**src/rtl/uart_tx_arbiter.sv**
```systemverilog
// Round-robin arbiter that shares one UART transmitter between NUM_REQ byte streams.
// A grant is held across a packet until its last byte, or until the owner idles for LOCK_TIMEOUT cycles.
module uart_tx_arbiter #(
    parameter int NUM_REQ      = 4,
    parameter int LOCK_TIMEOUT = 1024,
    localparam int IDX_W       = (NUM_REQ > 2) ? $clog2(NUM_REQ) : 1
) (
    input  logic                 clk,
    input  logic                 rst,
    input  logic [NUM_REQ-1:0]   req_valid,
    input  logic [NUM_REQ*8-1:0] req_data,
    input  logic [NUM_REQ-1:0]   req_last,
    output logic [NUM_REQ-1:0]   req_ready,
    output logic                 uart_send,
    output logic [7:0]           uart_send_data,
    input  logic                 uart_send_busy,
    output logic                 grant_active,
    output logic [IDX_W-1:0]     grant_id,
    output logic                 lock_timeout
);

    localparam int CNT_W = (LOCK_TIMEOUT > 1) ? $clog2(LOCK_TIMEOUT) : 1;
    localparam logic [CNT_W-1:0] CNT_MAX  = CNT_W'(LOCK_TIMEOUT - 1);
    localparam logic [IDX_W-1:0] LAST_IDX = IDX_W'(NUM_REQ - 1);
    localparam logic [IDX_W:0]   N_WIDE   = (IDX_W + 1)'(NUM_REQ);
    localparam int unsigned      N_U      = NUM_REQ;

    typedef enum logic [2:0] {
        IDLE,
        SEND,
        WAIT_START,
        WAIT_DONE,
        NEXT
    } state_t;

    state_t           state;
    state_t           state_next;
    logic [IDX_W-1:0] rr_ptr;
    logic [7:0]       buf_data;
    logic             buf_last;
    logic [CNT_W-1:0] cnt;

    logic [IDX_W-1:0] sel;
    logic             any_valid;
    logic [IDX_W:0]   scan;
    logic             owner_valid;
    logic [IDX_W-1:0] next_ptr;
    logic             cnt_expired;

    // Rotating-priority scan starting at rr_ptr, wrapping modulo NUM_REQ.
    always_comb begin
        sel       = rr_ptr;
        any_valid = 1'b0;
        scan      = '0;
        for (int unsigned i = 0; i < N_U; i++) begin
            scan = {1'b0, rr_ptr} + (IDX_W + 1)'(i);
            if (scan >= N_WIDE) begin
                scan = scan - N_WIDE;
            end
            if (!any_valid && req_valid[scan[IDX_W-1:0]]) begin
                any_valid = 1'b1;
                sel       = scan[IDX_W-1:0];
            end
        end
    end

    assign owner_valid = req_valid[grant_id];
    assign next_ptr    = (grant_id == LAST_IDX) ? '0 : grant_id + IDX_W'(1);
    assign cnt_expired = (cnt == CNT_MAX);

    always_ff @(posedge clk) begin
        if (rst) begin
            state <= IDLE;
        end else begin
            state <= state_next;
        end
    end

    always_comb begin
        state_next = state;
        case (state)
            IDLE:       if (any_valid) state_next = SEND;
            SEND:       if (!uart_send_busy) state_next = WAIT_START;
            WAIT_START: if (uart_send_busy) state_next = WAIT_DONE;
            WAIT_DONE:  if (!uart_send_busy) state_next = buf_last ? IDLE : NEXT;
            NEXT: begin
                if (owner_valid) begin
                    state_next = SEND;
                end else if (cnt_expired) begin
                    state_next = IDLE;
                end
            end
            default:    state_next = IDLE;
        endcase
    end

    // Combinational outputs are gated by rst so nothing is accepted or sent during reset.
    always_comb begin
        req_ready      = '0;
        uart_send      = 1'b0;
        uart_send_data = '0;
        lock_timeout   = 1'b0;
        if (!rst) begin
            case (state)
                IDLE: begin
                    if (any_valid) req_ready[sel] = 1'b1;
                end
                SEND: begin
                    if (!uart_send_busy) begin
                        uart_send      = 1'b1;
                        uart_send_data = buf_data;
                    end
                end
                NEXT: begin
                    req_ready[grant_id] = owner_valid;
                    lock_timeout        = !owner_valid && cnt_expired;
                end
                default: ;
            endcase
        end
    end

    always_ff @(posedge clk) begin
        if (rst) begin
            rr_ptr       <= '0;
            cnt          <= '0;
            buf_data     <= '0;
            buf_last     <= 1'b0;
            grant_id     <= '0;
            grant_active <= 1'b0;
        end else begin
            case (state)
                IDLE: begin
                    if (any_valid) begin
                        buf_data     <= req_data[{sel, 3'b000} +: 8];
                        buf_last     <= req_last[sel];
                        grant_id     <= sel;
                        grant_active <= 1'b1;
                    end
                end
                WAIT_DONE: begin
                    if (!uart_send_busy) begin
                        if (buf_last) begin
                            rr_ptr       <= next_ptr;
                            grant_active <= 1'b0;
                        end else begin
                            cnt <= '0;
                        end
                    end
                end
                NEXT: begin
                    if (owner_valid) begin
                        buf_data <= req_data[{grant_id, 3'b000} +: 8];
                        buf_last <= req_last[grant_id];
                        cnt      <= '0;
                    end else if (cnt_expired) begin
                        rr_ptr       <= next_ptr;
                        grant_active <= 1'b0;
                    end else begin
                        cnt <= cnt + CNT_W'(1);
                    end
                end
                default: ;
            endcase
        end
    end

endmodule
```
**config.mk**
```make
export PLATFORM = asap7
export DESIGN_NAME = uart_tx_arbiter
export DESIGN_NICKNAME = d
export VERILOG_FILES = /design/src/rtl/uart_tx_arbiter.sv
export SDC_FILE = /design/constraint.sdc
export NUM_CORES = 1
export LEC_CHECK = 0
export ABC_AREA = 1
export BUFFER_PORTS_ARGS = -buffer_cell BUFx4_ASAP7_75t_R
export CORE_UTILIZATION = 30
export CORNER = TC
export DETAILED_ROUTE_END_ITERATION = 6
export PLACE_DENSITY_LB_ADDON = 0.1
export SLEW_MARGIN = 20
export SYNTH_ARGS = -nofsm -noshare
export SYNTH_HDL_FRONTEND = slang
export SYNTH_SLANG_ARGS = --single-unit
export TNS_END_PERCENT = 30
```
**constraint.sdc**
```tcl
# times in ps, capacitances in fF
create_clock -name clk -period 440 [get_ports clk]
set_clock_uncertainty 15 [all_clocks]
set_input_delay 0 -clock clk [delete_from_list [all_inputs] [get_ports clk]]
set_output_delay 0 -clock clk [all_outputs]
set_load 5 [all_outputs]
```
==> After elaboration in Yosys (flattened, before gate mapping) <==
Index checks and enable logic that the tools add are counted.
{ "totals": {"inputBits": 43, "ff_bits": 27, "wordCells": 140, "output_inout_bits": 17} }
{ "classes": {"n_bitwise": 1, "order_cmp": 12, "reduce_logical": 20, "muxes": 72, "n_addsub": 9, "shifts": 2, "n_eq_ne": 17} }
{ "op_table": {"columns": ["cell", "count"], "rows": [
  ["variable part select 32 x 6 -> 8 bit", 2],
  ["two-way mux 10 bit", 4],
  ["two-way mux 8 bit", 5],
  ["two-way mux 2 bit", 13],
  ["two-way mux 1 bit", 25],
  ["two-way mux 3 bit", 7],
  ["one-hot mux 10 bit (2 select lines)", 1],
  ["less-than comparator 2 x 3 -> 1 bit, second input constant", 6],
  ["!= test 2 bit, second input constant", 9],
  ["one-hot mux 8 bit (2 select lines)", 1],
  ["one-hot mux 3 bit (5 select lines)", 1],
  ["binary-select mux 1 bit (select 2 bit)", 7],
  ["adder 10 x 1 -> 10 bit, second input constant", 1],
  ["equality test 10 bit, second input constant", 1],
  ["AND reduction 5 bit", 2],
  [">= comparator 3 bit, second input constant", 3],
  ["two-way mux 4 bit", 2],
  ["one-hot mux 4 bit (2 select lines)", 1],
  ["subtractor 2 x 1 -> 2 bit, second input constant", 4],
  ["adder 2 x 2 -> 3 bit, second input constant", 2],
  ["equality test 3 x 2 -> 1 bit, second input constant", 2],
  ["logical AND 1 bit", 6],
  ["!= test 3 bit, second input constant", 2],
  ["AND reduction 6 bit", 1],
  ["other kinds (19)", 25]
]} }

==> Longest topological paths before layout <==
Gate-level depths: netlist of the first run.
{ "logic_depth": {"depth_word": 21, "depth_mapped": 16, "ltp_nobuf": 14} }

==> Worst setup path after synthesis of the first run <==
Ideal clock, no wire load.
{ "synth_path": {"path_kind": "register -> register", "startpoint": "register rr_ptr[0]", "endpoint": "register buf_data[7]", "path_slack_ps": 51.2, "path_stages_with_launch": 15, "setup_ps": 20.7, "t_required_ps": 404.3, "period_less_slack_ps": 388.8, "path_buffers": 2, "t_arrival_ps": 353.1, "path_cell_list": "DFFHQNx1 -> BUFx6f -> XNOR2x2 -> NAND2x1 -> OAI21x1 -> INVx1 -> NOR2x1 -> NOR2x2 -> NOR2x2 -> INVx5 -> BUFx12f -> NAND2x1 -> AOI21x1 -> OAI21x1 -> AOI21x1"} }
{ "synth_between": {"elab_chain_len": 17, "elab_cells_between_ends": 42, "cone_classes": "add/sub (7); order compare (4); eq/ne (1); shift (1); mux (22); reduce/logical (7)"} }
{ "synth_rtl": {"columns": ["element", "line_no", "source"], "rows": [
  ["start, declared", "38", "logic [IDX_W-1:0] rr_ptr;"],
  ["start signal, assigned", "144", "rr_ptr <= next_ptr;"],
  ["start signal, assigned", "157", "rr_ptr <= next_ptr;"],
  ["branches (longest 17 deep; another with adder 2 x 1 -> 3 bit)", null, null],
  ["end signal, assigned", "135", "buf_data <= req_data[{sel, 3'b000} +: 8];"],
  ["end signal, assigned", "153", "buf_data <= req_data[{grant_id, 3'b000} +: 8];"],
  ["end, declared", "39", "logic [7:0] buf_data;"]
]} }
Several ways; the timed one is not identified. The select of a mux whose other input is x is not followed.
A chain may end at the register's enable or synchronous reset.

==> Final worst setup path of the first run <==
{ "layout_path": {"startpoint": "register rr_ptr[0]", "endpoint": "output port req_ready[3]"} }
{ "layout_between": {"elab_chain_len": 21, "elab_cells_between_ends": 45, "cone_classes": "add/sub (7); order compare (6); mux (25); reduce/logical (7)"} }
{ "layout_rtl": {"columns": ["element", "line_no", "source"], "rows": [
  ["branches (longest 18 deep; another with adder 2 x 1 -> 3 bit)", null, null],
  ["two-way mux 4 bit *", "106", "if (any_valid) req_ready[sel] = 1'b1;"],
  ["one-hot mux 4 bit (2 select lines) *", "104", "case (state)"],
  ["two-way mux 4 bit *", "103", "if (!rst) begin"],
  ["end, declared", "13", "output logic [NUM_REQ-1:0] req_ready,"]
]} }
Every way passes the cells marked *. The select of a mux whose other input is x is not followed.

==> metrics, run 1 <==
Nets 599; fin crit share 0.993; Fillers about 760; Clk Latency, worst-skew pair around 56 ps; DR WL/cell 1.77 um; critical path cell sequence BUFx6f, XOR2x2, OAI21x1, NAND2x2, NOR2x2, NAND3x2, NOR2x1, INVx1, OAI21x1, BUFx3, AND3x1, OA21x2, BUFx6f; grt ovf 0; final hold violation count 0; worst hold path type in -> reg; antenna cells 0; fin crit period 437 ps; Worst path slowest cell DFFHQNx1; CP peak stage delay 63 ps; CTS tree done; WS Path Type reg -> out; Mean Syn Cell Area around 0.11 um^2; H-tree depth 1; chip height roughly 14 um; routed wire length approximately 1.1 mm; LEAKAGE 56.3 nW; Rel. slew slack 0.670; Critical Path Start Type flip-flop; M2 usage 0.168; M2 Wirelength roughly 490 um; sequential share of the synthesized area 0.179; M4 wire length around 55 um; Bufs and invs on worst path 4; IO buf count 59; TritonCTS buffer count 3; row count between 40 and 50; fraction of layout cells with a size suffix above 1 0.420; critical path arrival ~420 ps; number of I/O pins 60; M3 wire length around 550 um; DPL Wire Length approximately 820 um; clock sink total 27; fin util 0.423; max_cap viols 0; Synth Flop Type DFFHQNx1; slew at the pin closest to its max-slew limit 106 ps; first-pass GRT wire length about 1.8 mm; Max Slew Vio Count 0; vias in the first global route 3,874; Layout Cells excl Fill 643; RSZ-0062 raised after global routing yes; drt initial violations 39; Post-Syn Nets 448; pin count of the biggest net entering global routing 23; CTS max path bufs 2; Cells after DPL around 550; PD cells 14,800 nW/um^2; total number of vias 3,921; status finished, final reports clean; post-route design area 60.5 um^2; Worst-path clk slew roughly 30 ps; # DRC 0; asr flop ratio synth 0; Yosys reg bits 27; GR Layer Usage M4 0.00830; DIE WIDTH 14.1 um; total global-route track usage 0.0704; Critical Path RT between 400 and 500 ps; placed cell areas 51.8 um^2; Post-Synthesis Cells 405; grt peak-use layer M2; synth unique cells 30; ANT nets after route 0; initial core utilization 0.307; Yosys Warn Count 1; maximum clock frequency 2290 MHz; final setup vio count 0; GR Util M3 0.144; First-pass DRT Iterations 3; GP Congestion 0.537; Die ar. 199 um^2; Core Area around 140 um^2; Clock Tree Root BUFx4; endpoint class of the critical path output pin; Vias/cell roughly 6; Layout area overhead 37.5%; worst-path fanout max 5; Syn Std Cell Area 44.0 um^2; worst vdd ir 4240 uV; CP delay by family, top simple AND/OR/NAND/NOR gates
[area by class of cell]
cell class              instances  area, um^2  area share
clock buffers                   4       0.510     0.00844
repair buffers                165        14.9       0.246
inverters                      50        2.39      0.0395
multi-input cells             309        32.3       0.533
well taps                      88        2.57      0.0424
flip-flops and latches         27        7.87       0.130
[worst min-delay path: cells and delay by family]
family          cells  cell delay, ps
buf+inv             2              40
compound gates      3              36
simple gates        1              13
[metal layers]
layer | up-vias | share of wire
M4 | 47 | 0.048
M5 | 0 | 0.039
M6 | 0 | 0
M2 | 2078 | 0.43
M3 | 161 | 0.48
M1 | 1635 | -
M7 | - | 0
[synth_stat cells (all sizes together) (2+ instances only)]
| cell type | number | area (um^2) |
|---|---|---|
| AND2 | 26 | 2.27 |
| AND3 | 10 | 0.875 |
| AO21 | 27 | 2.36 |
| AO22 | 14 | 1.84 |
| AOI21 | 44 | 5.13 |
| AOI211 | 2 | 0.350 |
| BUF | 19 | 1.98 |
| DFFHQN | 27 | 7.87 |
| INV | 50 | 2.30 |
| NAND2 | 61 | 5.45 |
| NAND3 | 8 | 1.41 |
| NOR2 | 51 | 4.75 |
| OA21 | 15 | 1.53 |
| OA211 | 2 | 0.233 |
| OAI21 | 32 | 3.73 |
| OR3 | 8 | 0.700 |
| OR4 | 4 | 0.408 |
[metrics by stage]
step,worst slack (ps),power (W),hold WS (ps),setup TNS [ps]
6_report,3.20,0.000897,1.21,0
5_1_grt,-12.8,0.000939,2.75,-45.6
4_1_cts,0.206,0.000873,0.292,0
3_5_place_dp,17.5,0.000745,30.9,0
3_3_place_gp,20.1,0.000748,30.1,0
2_1_floorplan,51.2,0.000665,-5.77,0
[logic make-up after synthesis]
kind of cell / after synthesis / synth area share
XOR/XNOR: 2 / 0.00729
AND/OR/NAND/NOR: 170 / 0.367
buffers and inverters: 69 / 0.0974
flip-flops: 27 / 0.179
AO/OA/AOI/OAI: 137 / 0.350
[power breakdown]
| group | internal, W | leakage, nW | switching, W |
|---|---|---|---|
| sequential | 0.000108 | 6.03 | 0.0000168 |
| combinational | 0.000304 | 49.6 | 0.000423 |
| clock | 0.0000220 | 0.665 | 0.0000232 |
[layout by cell type, fill, tap and decap left out]
| cell type | n |
|---|---|
| NAND3x2 | 2 |
| XOR2x2 | 1 |
| AND2x2 | 26 |
| NOR2x1 | 43 |
| BUFx10 | 1 |
| BUFx3 | 42 |
| AOI221x1 | 1 |
| INVx1 | 46 |
| INVx6 | 1 |
| OA211x2 | 2 |
| INVx2 | 2 |
| AOI211x1 | 2 |
| DFFHQNx1 | 27 |
| NOR2x2 | 8 |
| OAI21x1 | 32 |
| NAND2x1 | 57 |
| XNOR2x2 | 1 |
| AO21x1 | 27 |
| NAND3x1 | 6 |
| OR3x1 | 8 |
| BUFx4 | 58 |
| BUFx6f | 7 |
| AOI21x1 | 44 |
| NAND2x2 | 4 |
| OR2x2 | 1 |
| AO22x1 | 14 |
| BUFx2 | 58 |
| AND3x1 | 10 |
| BUFx4f | 3 |
| INVx8 | 1 |
| NOR3x1 | 1 |
| OA21x2 | 15 |
| OR4x1 | 4 |
[sequential cells by signal, indices dropped and copies added (netlist names)]
name / cells
cnt: 10
buf_data: 8
state: 3
grant_id: 2
rr_ptr: 2
buf_last: 1
grant_active: 1
[worst paths after layout]
| check | cells past startpoint | startpoint | slack [ps] | to |
|---|---|---|---|---|
| setup reg to reg | 15 | rr_ptr[0] | 16 | buf_data[1] |
| hold reg to reg | 1 | grant_active | 37 | grant_active |
| hold / removal | 6 | req_data[3] | 1 | buf_data[3] |
| setup / recovery | 13 | rr_ptr[0] | 3 | req_ready[3] |
[repair_timing]
| action | 4_1_cts | 5_1_grt |
|---|---|---|
| hold buffers | 58 | 0 |
| setup endpoints to repair | 4 | 13 |
| pin swaps | 11 | 18 |
| gates cloned | 1 | 0 |
| resized for setup | 9 | 16 |
| endpoints found under the hold margin | 23 | 0 |
| setup buffers | 25 | 10 |
Power figures use the tool's default switching activity.
==> inputs of run 2 (changes only) <==
--- a/config.mk
+++ b/config.mk
@@ -11,6 +11,7 @@
 export CORNER = TC
 export DETAILED_ROUTE_END_ITERATION = 6
 export PLACE_DENSITY_LB_ADDON = 0.1
+export REMOVE_ABC_BUFFERS = 1
 export SLEW_MARGIN = 20
 export SYNTH_ARGS = -nofsm -noshare
 export SYNTH_HDL_FRONTEND = slang
==> metrics, run 2 (same netlist as run 1, synthesis figures left out) <==
status finished, final reports clean; ANT nets after route 0 (unchanged); critical path arrival 420 ps (about the same); # DRC 0 (unchanged); routed wire length 1.11 mm (-2.3%); number of I/O pins 60 (unchanged); Max Slew Vio Count 0 (unchanged); initial core utilization 0.307 (unchanged); endpoint class of the critical path output pin; Fin Setup TNS 0 ps (unchanged); total power 0.000940 W (+4.8%); Rel. slew slack 0.661 (-0.00871); chip height 14.1 um (unchanged); max FFs per register 10 (unchanged); drt initial violations 91 (+130%); total global-route track usage 0.0690 (-0.00143); clock sink total 27 (unchanged); Nets 605 (+1.0%); CTS tree done; first-pass GRT wire length 1.77 mm (-2.0%); worst-path fanout max 6 (+1); worst vdd ir 4690 uV (+10%); Critical Path RT 425 ps (about the same); slew at the pin closest to its max-slew limit 108 ps (+2.79 ps); Vias/cell 6.06 (-0.62%); DR WL/cell 1.71 um (-3.2%); H-tree depth 1 (unchanged); fin util 0.428 (+0.00479); vias in the first global route 3,880 (+0.15%); CP peak stage delay 63 ps (about the same); max_cap viols 0 (unchanged); antenna cells 0 (unchanged); final hold violation count 0 (unchanged); total number of vias 3,933 (+0.31%); CTS max path bufs 2 (unchanged); Largest regs cnt: 10 flops, buf_data: 8 flops, state: 3 flops; FF-to-FF path depth 13 (-2); row count 44 (unchanged); final setup vio count 0 (unchanged); Worst path slowest cell DFFHQNx1; RSZ-0062 raised after global routing yes; maximum clock frequency 2300 MHz (+0.34%); Worst-path clk slew 32 ps (+2 ps); Clk Latency, worst-skew pair 57 ps (about the same); largest reg by FF count cnt; worst hold path type in -> reg; M2 Wirelength 461 um (-5.1%); PD cells 15,400 nW/um^2 (+3.6%); reg2reg start rr_ptr[0]; DIE WIDTH 14.1 um (unchanged); WHS Endpoint state[0]; Layout area overhead 39.0%; M4 wire length 61 um (+11%); fraction of layout cells with a size suffix above 1 0.430 (+0.00977); Die ar. 199 um^2 (unchanged); worst hold slack 2.81 ps (+1.60 ps); fin crit period 435 ps (-1.49 ps); most frequent cells in the layout BUFx2 (67), BUFx4 (58), NAND2x1 (54), INVx1 (47), AOI21x1 (44); R2R Path End buf_data[7]; LEAKAGE 57.1 nW (+1.5%); fin crit share 0.989 (-0.00339); pin count of the biggest net entering global routing 24 (+4.3%); Critical Path Start Type flip-flop; M3 wire length 540 um (-1.6%); most common cell after layout, fill and taps aside BUFx2; DPL Wire Length 836 um (+1.4%); TritonCTS buffer count 3 (unchanged); Core Area 143 um^2 (unchanged); critical path cell sequence BUFx6f, XNOR2x2, OAI21x1, NAND2x2, BUFx3, NAND2x2, NAND2x1, OAI21x1, AOI21x1, OAI21x1, BUFx6f, AND3x1, OA21x2, BUFx6f; IO buf count 59 (unchanged); grt ovf 0 (unchanged); hold depth 5 (-1); First-pass DRT Iterations 4 (+1); Clock Tree Root BUFx4; GP Congestion 0.526 (-2.1%); WS Path Type reg -> out; worst hold start req_valid[2]; R2R setup slack 7 ps (-10 ps)
run 2: per-stage QoR:
| stage | area [um^2] | cells | setup slack (ps) |
|---|---|---|---|
| after floorplan | 42.0 | 386 | -30.8 |
| after global placement | 51.8 | 546 | 16.8 |
| after detailed placement | 51.8 | 546 | 19.4 |
| after CTS | 60.1 | 642 | -7.37 |
| after global routing | 61.2 | 649 | -13.7 |
| final | 61.2 | 649 | 4.69 |
run 2: layer usage:
metal | up-vias | share of wire | global-route usage
M7 | - | 0 | 0
M6 | 0 | 0 | 0
M5 | 0 | 0.041 | 0.0199
M4 | 45 | 0.055 | 0.00971
M3 | 131 | 0.49 | 0.143
M2 | 2109 | 0.42 | 0.160
M1 | 1648 | - | -
run 2: final cells by class:
class,count,area (um^2)
Fill cell,814,81.9
Multi-Input combinational cell,309,32.4
Timing Repair Buffer,171,15.3
Inverter,50,2.38
Tap cell,88,2.57
Clock buffer,4,0.744
Sequential cell,27,7.87
run 2: where the power goes:
group / total (W) / switching [W] / internal (W)
combinational: 0.000754 / 0.000426 / 0.000328
sequential: 0.000126 / 0.0000180 / 0.000108
clock: 0.0000606 / 0.0000255 / 0.0000350
run 2: worst max path at each step:
stage / start / endpoint / cells past startpoint
2_1_floorplan: rr_ptr[0] / buf_data[0] / 14
3_3_place_gp: rr_ptr[1] / buf_data[3] / 10
3_5_place_dp: rr_ptr[0] / buf_data[1] / 12
4_1_cts: rr_ptr[0] / req_ready[0] / 12
5_1_grt: rr_ptr[0] / req_ready[3] / 14
6_report: rr_ptr[0] / req_ready[3] / 14
run 2: critical path, delay by kind of cell (launching register included):
family | cells | cell delay (ps)
flops | 1 | 63
compound gates | 5 | 90
xor+xnor | 1 | 46
simple gates | 4 | 65
buf+inv | 4 | 95
run 2: repair_timing:
item,4_1_cts,5_1_grt
setup buffers,25,7
resized for setup,12,11
hold endpoints to repair,23,0
pin swaps,13,21
hold buffers,66,0
endpoints found under the setup margin,4,12
cloned,1,0
==> inputs of run 3 (changes only) <==
--- a/config.mk
+++ b/config.mk
@@ -9,6 +9,7 @@
 export BUFFER_PORTS_ARGS = -buffer_cell BUFx4_ASAP7_75t_R
 export CORE_UTILIZATION = 30
 export CORNER = TC
+export CTS_BUF_LIST = BUFx4_ASAP7_75t_R
 export DETAILED_ROUTE_END_ITERATION = 6
 export PLACE_DENSITY_LB_ADDON = 0.1
 export REMOVE_ABC_BUFFERS = 1
==> metrics, run 3 (same netlist as run 1, synthesis figures left out) <==
status finished, final reports clean; max FFs per register 10 (unchanged); Worst path slowest cell DFFHQNx1; pin count of the biggest net entering global routing 24 (unchanged); first-pass GRT wire length 1.76 mm (-0.51%); Vias/cell 6.06 (about the same); TritonCTS buffer count 3 (unchanged); PD cells 15,100 nW/um^2 (-1.5%); M4 wire length 66 um (+8.2%); WS Path Type reg -> out; Max Slew Vio Count 0 (unchanged); critical path cell sequence BUFx6f, XNOR2x2, OAI21x1, NAND2x2, BUFx3, NAND2x2, NAND2x1, OAI21x1, AOI21x1, OAI21x1, BUFx6f, AND3x1, OA21x2, BUFx6f; total number of vias 3,921 (-0.31%); Worst-path clk slew 32 ps (about the same); Rel. slew slack 0.662 (+0.00114); most frequent cells in the layout BUFx2 (65), BUFx4 (58), NAND2x1 (54), INVx1 (47), AOI21x1 (44); GP Congestion 0.526 (unchanged); ANT nets after route 0 (unchanged); DR WL/cell 1.71 um (about the same); Die ar. 199 um^2 (unchanged); M3 wire length 535 um (-0.93%); final setup vio count 0 (unchanged); worst vdd ir 4650 uV (-0.91%); final hold violation count 0 (unchanged); number of I/O pins 60 (unchanged); routed wire length 1.11 mm (-0.36%); M2 Wirelength 459 um (-0.43%); row count 44 (unchanged); Layout area overhead 37.9%; IO buf count 59 (unchanged); CTS max path bufs 2 (unchanged); DIE WIDTH 14.1 um (unchanged); most common cell after layout, fill and taps aside BUFx2; slew at the pin closest to its max-slew limit 108 ps (-0.366 ps); Clock Tree Root BUFx4; initial core utilization 0.307 (unchanged); total power 0.000919 W (-2.3%); max_cap viols 0 (unchanged); grt ovf 0 (unchanged); maximum clock frequency 2290 MHz (about the same); fin crit period 436 ps (+0.430 ps); largest reg by FF count cnt; post-route design area 60.7 um^2 (-0.81%); DPL Wire Length 836 um (unchanged); LEAKAGE 56.3 nW (-1.4%); chip height 14.1 um (unchanged); critical path arrival 421 ps (about the same); placed cell areas 51.8 um^2 (unchanged); H-tree depth 1 (unchanged); worst hold slack 2.80 ps (-0.00347 ps); R2R setup slack 8 ps (about the same); vias in the first global route 3,841 (-1.0%); worst-path fanout max 6 (unchanged); drt initial violations 95 (+4.4%); endpoint class of the critical path output pin; fin crit share 0.990 (about the same); worst hold path type in -> reg; Critical Path Start Type flip-flop; Bufs and invs on worst path 4 (unchanged); First-pass DRT Iterations 4 (unchanged); CTS tree done; total global-route track usage 0.0687 (-0.000321); Core Area 143 um^2 (unchanged); RSZ-0062 raised after global routing yes; CP delay by family, top buffers and inverters; Critical Path RT 425 ps (about the same); clock sink total 27 (unchanged); CP peak stage delay 63 ps (about the same); # DRC 0 (unchanged); Largest regs cnt: 10 flops, buf_data: 8 flops, state: 3 flops; Clk Latency, worst-skew pair 57 ps (about the same); antenna cells 0 (unchanged); Nets 603 (-0.33%); fraction of layout cells with a size suffix above 1 0.428 (-0.00204)
==> run 3: changes by cell type in the layout (fill, tap and decap cells not counted), sizes merged <==
cell / previous run / this run
INV: 50 / 51
BUF: 175 / 172
==> run 3: through the flow <==
| stage | utilization | instances | worst slack (ps) | setup TNS, ps |
|---|---|---|---|---|
| finish | 0.424 | 647 | 4.26 | 0 |
| CTS | 0.417 | 640 | -7.37 | -11.8 |
| global placement | 0.362 | 546 | 16.8 | 0 |
| global route | 0.424 | 647 | -13.7 | -76.9 |
| floorplan | - | 386 | -30.8 | -326 |
| detailed placement | 0.362 | 546 | 19.4 | 0 |
==> run 3: final cells by class <==
cell class	count	area [um^2]
Fill cell	807	82.4
Multi-Input combinational cell	309	32.4
Timing Repair Buffer	169	15.1
Sequential cell	27	7.87
Tap cell	88	2.57
Inverter	50	2.38
Clock buffer	3	0.306
Clock inverter	1	0.0875
==> run 3: layer usage <==
layer	global-route usage	vias to the layer above	share of wire
M1	-	1644	-
M2	0.160	2084	0.42
M3	0.142	148	0.48
M4	0.00971	45	0.060
M5	0.0192	0	0.040
M6	0	0	0
M7	0	-	0
==> run 3: path summary, 6_finish.rpt <==
kind	startpoint	to	cells after the start
hold reg to reg	grant_active	grant_active	1
setup reg to reg	rr_ptr[0]	buf_data[4]	13
hold / removal	req_valid[2]	state[0]	5
setup / recovery	rr_ptr[0]	req_ready[3]	14
==> run 3: what timing repair did <==
action / 4_1_cts / 5_1_grt
gates resized for setup: 12 / 11
endpoints found under the setup margin: 4 / 12
pin swaps: 13 / 21
endpoints found under the hold margin: 23 / 0
gates cloned: 1 / 0
setup buffers: 25 / 7
hold buffers: 64 / 0
==> run 3: where the power goes <==
group          internal, W  switching [W]
sequential        0.000108      0.0000181
combinational     0.000328       0.000425
clock            0.0000137      0.0000257
total             0.000450       0.000469
==> run 3: worst register-to-register path: stages (launching register included) <==
cell and delay (ps):
DFFHQNx1 63, BUFx6f 28, XNOR2x2 47, BUFx3 24, OAI21x1 27, BUFx3 27, NOR2x1 21, NOR2x2 21
BUFx3 25, NOR2x1 20, BUFx3 39, AO21x1 33, AOI21x1 13, BUFx2 19
